==> src/rtl/serial_word_feeder.sv <==
// Parallel-to-serial feeder: accepts WIDTH-bit words over valid/ready and shifts
// each one out MSB-first, holding IDLE_LEVEL on ser_out between words.
module serial_word_feeder #(
  parameter int   WIDTH      = 8,
  parameter int   GAP_CYCLES = 2,
  parameter logic IDLE_LEVEL = 1'b1
) (
  input  logic             clk,
  input  logic             rst,
  input  logic             enable,
  input  logic [WIDTH-1:0] in_data,
  input  logic             in_valid,
  output logic             in_ready,
  output logic             ser_out,
  output logic             ser_valid,
  output logic             busy,
  output logic             word_done
);

  localparam int CW = $clog2(WIDTH);
  localparam int GW = (GAP_CYCLES > 1) ? $clog2(GAP_CYCLES) : 1;
  localparam logic [CW-1:0] LAST_IDX = CW'(WIDTH - 1);
  localparam logic [GW-1:0] GAP_LOAD = (GAP_CYCLES > 0) ? GW'(GAP_CYCLES - 1) : '0;

  typedef enum logic [1:0] {
    IDLE  = 2'd0,
    SHIFT = 2'd1,
    GAP   = 2'd2
  } state_t;

  state_t           state;
  logic [WIDTH-1:0] shreg;
  logic [CW-1:0]    bit_cnt;
  logic [GW-1:0]    gap_cnt;
  logic             last_bit;
  logic             accept;

  // With no gap, the next word may be taken while the last bit is on the wire.
  assign last_bit = (state == SHIFT) && (bit_cnt == '0);
  assign in_ready = !rst && enable &&
                    ((state == IDLE) || ((GAP_CYCLES == 0) && last_bit));
  assign accept   = in_valid && in_ready;

  // Outputs are registered alongside the state so they never depend on inputs.
  always_ff @(posedge clk or posedge rst) begin
    if (rst) begin
      state     <= IDLE;
      shreg     <= '0;
      bit_cnt   <= '0;
      gap_cnt   <= '0;
      ser_out   <= IDLE_LEVEL;
      ser_valid <= 1'b0;
      busy      <= 1'b0;
      word_done <= 1'b0;
    end else begin
      case (state)
        IDLE: begin
          if (accept) begin
            state     <= SHIFT;
            shreg     <= in_data;
            bit_cnt   <= LAST_IDX;
            ser_out   <= in_data[WIDTH-1];
            ser_valid <= 1'b1;
            busy      <= 1'b1;
            word_done <= 1'b0;
          end
        end
        SHIFT: begin
          if (bit_cnt != '0) begin
            shreg     <= shreg << 1;
            bit_cnt   <= bit_cnt - CW'(1);
            ser_out   <= shreg[WIDTH-2];
            word_done <= (bit_cnt == CW'(1));
          end else if (accept) begin
            shreg     <= in_data;
            bit_cnt   <= LAST_IDX;
            ser_out   <= in_data[WIDTH-1];
            ser_valid <= 1'b1;
            busy      <= 1'b1;
            word_done <= 1'b0;
          end else if (GAP_CYCLES > 0) begin
            state     <= GAP;
            gap_cnt   <= GAP_LOAD;
            ser_out   <= IDLE_LEVEL;
            ser_valid <= 1'b0;
            busy      <= 1'b1;
            word_done <= 1'b0;
          end else begin
            state     <= IDLE;
            ser_out   <= IDLE_LEVEL;
            ser_valid <= 1'b0;
            busy      <= 1'b0;
            word_done <= 1'b0;
          end
        end
        GAP: begin
          if (gap_cnt == '0) begin
            state     <= IDLE;
            ser_out   <= IDLE_LEVEL;
            ser_valid <= 1'b0;
            busy      <= 1'b0;
            word_done <= 1'b0;
          end else begin
            gap_cnt <= gap_cnt - GW'(1);
          end
        end
        default: begin
          state     <= IDLE;
          ser_out   <= IDLE_LEVEL;
          ser_valid <= 1'b0;
          busy      <= 1'b0;
          word_done <= 1'b0;
        end
      endcase
    end
  end

endmodule

==> config.mk <==
export PLATFORM = asap7
export DESIGN_NAME = serial_word_feeder
export DESIGN_NICKNAME = d
export VERILOG_FILES = /design/src/rtl/serial_word_feeder.sv
export SDC_FILE = /design/constraint.sdc
export NUM_CORES = 1
export LEC_CHECK = 0
export CORE_MARGIN = 0.5
export CORE_UTILIZATION = 54
export CORNER = BC
export CTS_CLUSTER_DIAMETER = 30
export CTS_CLUSTER_SIZE = 12
export DETAILED_ROUTE_END_ITERATION = 6
export DONT_BUFFER_PORTS = 1
export GPL_TIMING_DRIVEN = 0
export PLACE_DENSITY = 0.84
export SLEW_MARGIN = 0
export SYNTH_ARGS = -nofsm -noshare
export SYNTH_HDL_FRONTEND = slang
export SYNTH_SLANG_ARGS = --single-unit
==> constraint.sdc <==
# times in ps, capacitances in fF
create_clock -name clk -period 150 [get_ports clk]
set_input_delay 30 -clock clk [delete_from_list [all_inputs] [get_ports clk]]
set_output_delay 30 -clock clk [all_outputs]
set_load 5 [all_outputs]
==> results of run 1 <==
## cells in the final DEF, fill, tap and decap left out, drive strengths merged
cell type and instances:
AND2 2, AND3 3, AND4 3, AND5 1, AO21 8, AO221 1
AO32 8, AOI21 3, BUF 17, DFFASRHQN 16, INV 18, NAND2 2
NOR2 4, OA21 2, OA211 2, OAI21 2, OR3 4, TIEHI 16
## worst max-delay path, delay by kind of cell, from the launching register on
kind                   cells  cell delay, ps
AOI/OAI and AO/OA          3              79
DFF                        1              60
buffers and inverters      1              16
## metrics by stage
stage	instances	setup WS [ps]
global route	146	-23.7
CTS	146	-18.1
global placement	133	-21.0
detailed placement	133	-22.0
finish	146	-19.6
floorplan	99	-11.3
## state kept, by name, indices dropped and copies added, names as in the netlist
name	count
ser_valid	1
word_done	1
busy	1
state	1
bit_cnt	3
shreg	7
gap_cnt	1
ser_out	1
## kinds of logic after synthesis
logic type / Yosys count / share of synthesized area, %
DFF: 16 / 49.2
and+or+nand+nor: 19 / 16.2
other: 1 / 0.355
AOI/OAI and AO/OA: 26 / 23.2
buffers and inverters: 22 / 11.1
## layer usage
metal | up-vias | wire length, µm | share of wire (%) | track usage (%)
M7 | - | 0 | 0 | 0
M1 | 330 | - | - | -
M6 | 0 | 0 | 0 | 0
M2 | 446 | 70 | 33 | 18.4
M5 | 0 | 6 | 2.8 | 2.48
M3 | 69 | 110 | 52 | 17.8
M4 | 12 | 23 | 11 | 3.16
## power breakdown
| part | internal (µW) | switching (µW) | total (µW) |
|---|---|---|---|
| clock network | 57.0 | 50.9 | 108 |
| logic | 246 | 252 | 498 |
| registers | 252 | 45.1 | 297 |
## timing repair
action / CTS / global route
setup endpoints to repair: 14 / 14
endpoints found under the hold margin: 16 / 0
resized for setup: 4 / 1
setup buffers: 6 / 0
hold buffers: 3 / 0
pin swaps: 13 / 4
## cell type report
class,instances,share of cell area [%]
Sequential cell,16,39.4
Multi-Input combinational cell,45,32.3
Tap cell,34,6.45
Inverter,18,5.69
Timing Repair Buffer,9,5.21
Tie cell,16,4.55
Buffer,4,3.79
Clock buffer,4,2.56
## worst paths after layout
check | depth (start not counted) | slack [ps] | endpoint
max reg2reg | 4 | -20 | shreg[1]
min reg2reg | 1 | 39 | busy
min in group asynchronous | 2 | 7 | gap_cnt
max | 4 | -20 | shreg[1]
max in group asynchronous | 2 | 113 | ser_out
min | 1 | 1 | shreg[2]
==> impl_metrics.tcl, run 1 <==
set metrics [dict create \
    gp_congestion 0.496 \
    die_h_um 5.78 \
    fp.coreArea_um2 21.6 \
    placementRows 17 \
    die_area_um2 33.4 \
    fmax_ghz 5.90 \
    synth_seq_area_share_pct 49.2 \
    cp_slowest_cell "DFFASRHQNx1" \
    hold_viol_final 0 \
    syn-instance-count 84 \
    overflow 0 \
    grtUsageTotal_pct 8.56 \
    io_buffers 0 \
    via_count 857 \
    antennaDiodeCount 0 \
    slew_headroom_pct 81.4 \
    async_flop_share_pct 100 \
    avgRoutedWirePerCell_um 1.45 \
    synth_area_um2 12.3 \
    hpwl_um 150 \
    path_class "flop to flop" \
    tns_ps -160 \
    critPathLaunch "ser_valid" \
    ios 17 \
    finalSetupViolCount 12 \
    r2r-start "ser_valid" \
    timing.critical_path.required_ps 169 \
    grt_pass1_wl_um 363 \
    fin_crit_sh_pct 113 \
    grt_max_degree 20 \
    wirelength_um 211 \
    finClkSkew_ps 2.28 \
    ir_worst_vdd_mv 21.6 \
    fillers 115 \
    worst_setup_path_end_kind "flop" \
    whs_ps 1.34 \
    multi_input_area_um2 4.97 \
    drc 0 \
    synth_warnings 1 \
    power_uw 904 \
    synth-seq-cells 16 \
    initial_core_util_pct 57.2 \
    critPathLaunchType "flop" \
    leakagePower_uw 0.00739 \
    numCtsBuffers 3 \
    arrival_ps 189 \
    firstDrtPassIters 3 \
    rsz0062_at_grt "true" \
    design_area_um2 15.4 \
    fin_util_pct 71.3 \
    power_density_mw_per_mm2 58700 \
    status "finished, violations left" \
    regArea_um2 6.07 \
    cpPeakStageDelay_ps 60 \
    layout_min_cycle_time_ps 170 \
    hold_class "primary input to flop" \
    die_x_um 5.78 \
    fin_nets 125 \
    synthToLayoutAreaGrowth_pct 24.7 \
    ys_types 25 \
    min_from "in_data[2]" \
    setup_slack_ps -19.6 \
    first_global_vias 849 \
    cts.sinks 16 \
    cts.clk_slew.worst_paths_ps 21 \
    placed_area_um2 14.0 \
    synth_top_cell_by_area "DFFASRHQNx1" \
    drive_gt1_share_pct 30.4 \
    antenna_left 0 \
    h-tree-depth 1 \
    viasPerCell 5.87 \
    cts_root_buf "BUFx2" \
    insertion_delay_ps 32 \
    ys.flop_type "DFFASRHQNx1" \
    synth_top_area_share_pct 49.2 \
    cap_viol_max_count 0 \
    avgSynthCellArea_um2 0.147 \
    violations "setup timing" \
    path_max_fanout 8 \
    yosys-top-cells-area "DFFASRHQNx1 (49%), AO32x1 (7.6%), INVx1 (5.7%)" \
    tightest_slew_ps 59.5 \
    clock_path_buffers 2 \
    drtIter0Drc 9 \
    path_cells "INVx5, OA211x2, AO32x1, AOI21x1" \
    yosys-top-cells-count "DFFASRHQNx1 (16), INVx1 (16), AO32x1 (8)" \
    maxSlewViolCount 0 \
    cts_tree "done" \
]
Power figures use the tool's default switching activity.
==> run 2: changes to the inputs <==
--- a/config.mk
+++ b/config.mk
@@ -6,14 +6,14 @@
 export NUM_CORES = 1
 export LEC_CHECK = 0
 export CORE_MARGIN = 0.5
-export CORE_UTILIZATION = 54
+export CORE_UTILIZATION = 55
 export CORNER = BC
 export CTS_CLUSTER_DIAMETER = 30
 export CTS_CLUSTER_SIZE = 12
 export DETAILED_ROUTE_END_ITERATION = 6
 export DONT_BUFFER_PORTS = 1
 export GPL_TIMING_DRIVEN = 0
-export PLACE_DENSITY = 0.84
+export PLACE_DENSITY = 0.83
 export SLEW_MARGIN = 0
 export SYNTH_ARGS = -nofsm -noshare
 export SYNTH_HDL_FRONTEND = slang
==> constraint.sdc (replaced) <==
# times in ps, capacitances in fF
create_clock -name clk -period 180 [get_ports clk]
set_input_delay 36 -clock clk [delete_from_list [all_inputs] [get_ports clk]]
set_output_delay 36 -clock clk [all_outputs]
set_load 5 [all_outputs]
==> impl_metrics.tcl, run 2 (synthesis gave the netlist of run 1 again) <==
set metrics [dict create \
    synthToLayoutAreaGrowth_pct 18.7 \
    drtIter0Drc 5 \
    drive_gt1_share_pct 25.5 \
    antennaDiodeCount 0 \
    fp.coreArea_um2 21.3 \
    die_h_um 5.74 \
    ios 17 \
    r2r-end "shreg[0]" \
    arrival_ps 140 \
    regMostFlops "shreg" \
    clock_path_buffers 2 \
    timing.critical_path.required_ps 144 \
    path_class "flop to output port" \
    worstHoldPathCells 1 \
    multi_input_area_um2 4.86 \
    avgRoutedWirePerCell_um 1.52 \
    via_count 869 \
    grt_max_degree 20 \
    fmax_ghz 5.69 \
    regArea_um2 6.07 \
    grt_pass1_wl_um 353 \
    rrSetupSlack_ps 6 \
    cts.clk_slew.worst_paths_ps 21 \
    cts.sinks 16 \
    overflow 0 \
    power_density_mw_per_mm2 48500 \
    drc 0 \
    status "finished clean" \
    finClkSkew_ps 2.35 \
    slew_headroom_pct 81.0 \
    io_buffers 0 \
    path_max_fanout 8 \
    leakagePower_uw 0.00662 \
    first_global_vias 832 \
    fillers 103 \
    gp_congestion 0.476 \
    critPathLaunchType "flop" \
    wirelength_um 213 \
    critPathLaunch "state[1]" \
    grtUsageTotal_pct 8.45 \
    hold_class "primary input to flop" \
    maxSlewViolCount 0 \
    tns_ps 0 \
    reg_top3 "shreg x7, bit_cnt x3" \
    layout_min_cycle_time_ps 176 \
    cpPeakStageDelay_ps 46 \
    viasPerCell 6.21 \
    cp_slowest_cell "DFFASRHQNx1" \
    path_cells "BUFx6f, AND4x1, BUFx3" \
    die_area_um2 32.9 \
    cts_tree "done" \
    design_area_um2 14.6 \
    die_x_um 5.74 \
    largest_reg_flops 7 \
    cts_root_buf "BUFx2" \
    cap_viol_max_count 0 \
    r2r-start "ser_valid" \
    insertion_delay_ps 33 \
    ir_worst_vdd_mv 14.8 \
    h-tree-depth 1 \
    final_cell_mix "INVx1 (16), DFFASRHQNx1 (16), TIEHIx1 (16)" \
    hold_viol_final 0 \
    fin_crit_sh_pct 97.6 \
    r2r_cells 5 \
    holdPathEnd "shreg[2]" \
    tightest_slew_ps 60.7 \
    finalSetupViolCount 0 \
    min_from "in_data[2]" \
    worst_setup_path_end_kind "output port" \
    initial_core_util_pct 57.9 \
    antenna_left 0 \
    whs_ps 6.19 \
    rsz0062_at_grt "false" \
    placementRows 17 \
    firstDrtPassIters 2 \
    hpwl_um 157 \
    numCtsBuffers 3 \
    fin_nets 119 \
    placed_area_um2 14.0 \
]
run 2: cell count changes in the layout (fill, tap and decap cells not counted), sizes merged:
cell / before / now
BUF: 17 / 11
run 2: through the flow:
step | total power (µW) | setup slack (ps) | utilization (%) | instances
floorplan | 577 | 18.0 | - | 99
global placement | 600 | 7.91 | 65.6 | 133
detailed placement | 607 | 6.23 | 65.6 | 133
CTS | 708 | 2.97 | 68.3 | 139
global route | 731 | 1.46 | 68.7 | 140
finish | 710 | 4.31 | 68.7 | 140
run 2: worst max-delay path: cells and delay by family (launching register included):
kind                   cells  cell delay (ps)
and+or+nand+nor            1               21
DFF                        1               46
buffers and inverters      2               38
run 2: power breakdown:
part / switching (µW) / total, µW / internal (µW)
Sequential: 32.2 / 242 / 210
Combinational: 207 / 377 / 170
Clock: 43.2 / 90.7 / 47.5
run 2: how the worst max path moves through the flow:
stage / end / slack, ps
3_3_place_gp: shreg[0] / 8
6_report: in_ready / 4
4_1_cts: in_ready / 3
2_1_floorplan: shreg[2] / 18
5_1_grt: in_ready / 1
3_5_place_dp: shreg[0] / 6
run 2: routing by layer:
metal	vias up	wire length (µm)	GRT usage [%]
M1	318	-	-
M2	479	70	19.1
M3	58	114	16.5
M4	14	16	2.15
M5	0	11	4.18
M6	0	0	0
M7	-	0	0
run 2: area by class of cell:
cell class | instances | share of cell area [%]
clock buffer | 4 | 2.69
buffer | 4 | 3.59
multi-input combinational | 45 | 33.2
tie | 16 | 4.78
sequential | 16 | 41.4
inverter | 18 | 5.88
timing repair buffer | 3 | 1.69
tap | 34 | 6.77
run 2: what timing repair did:
item                                    in CTS  in global routing
endpoints found under the hold margin        0                  1
endpoints found under the setup margin       1                  1
resized for setup                            0                  1
setup buffers                                2                  0
hold buffers                                 0                  1
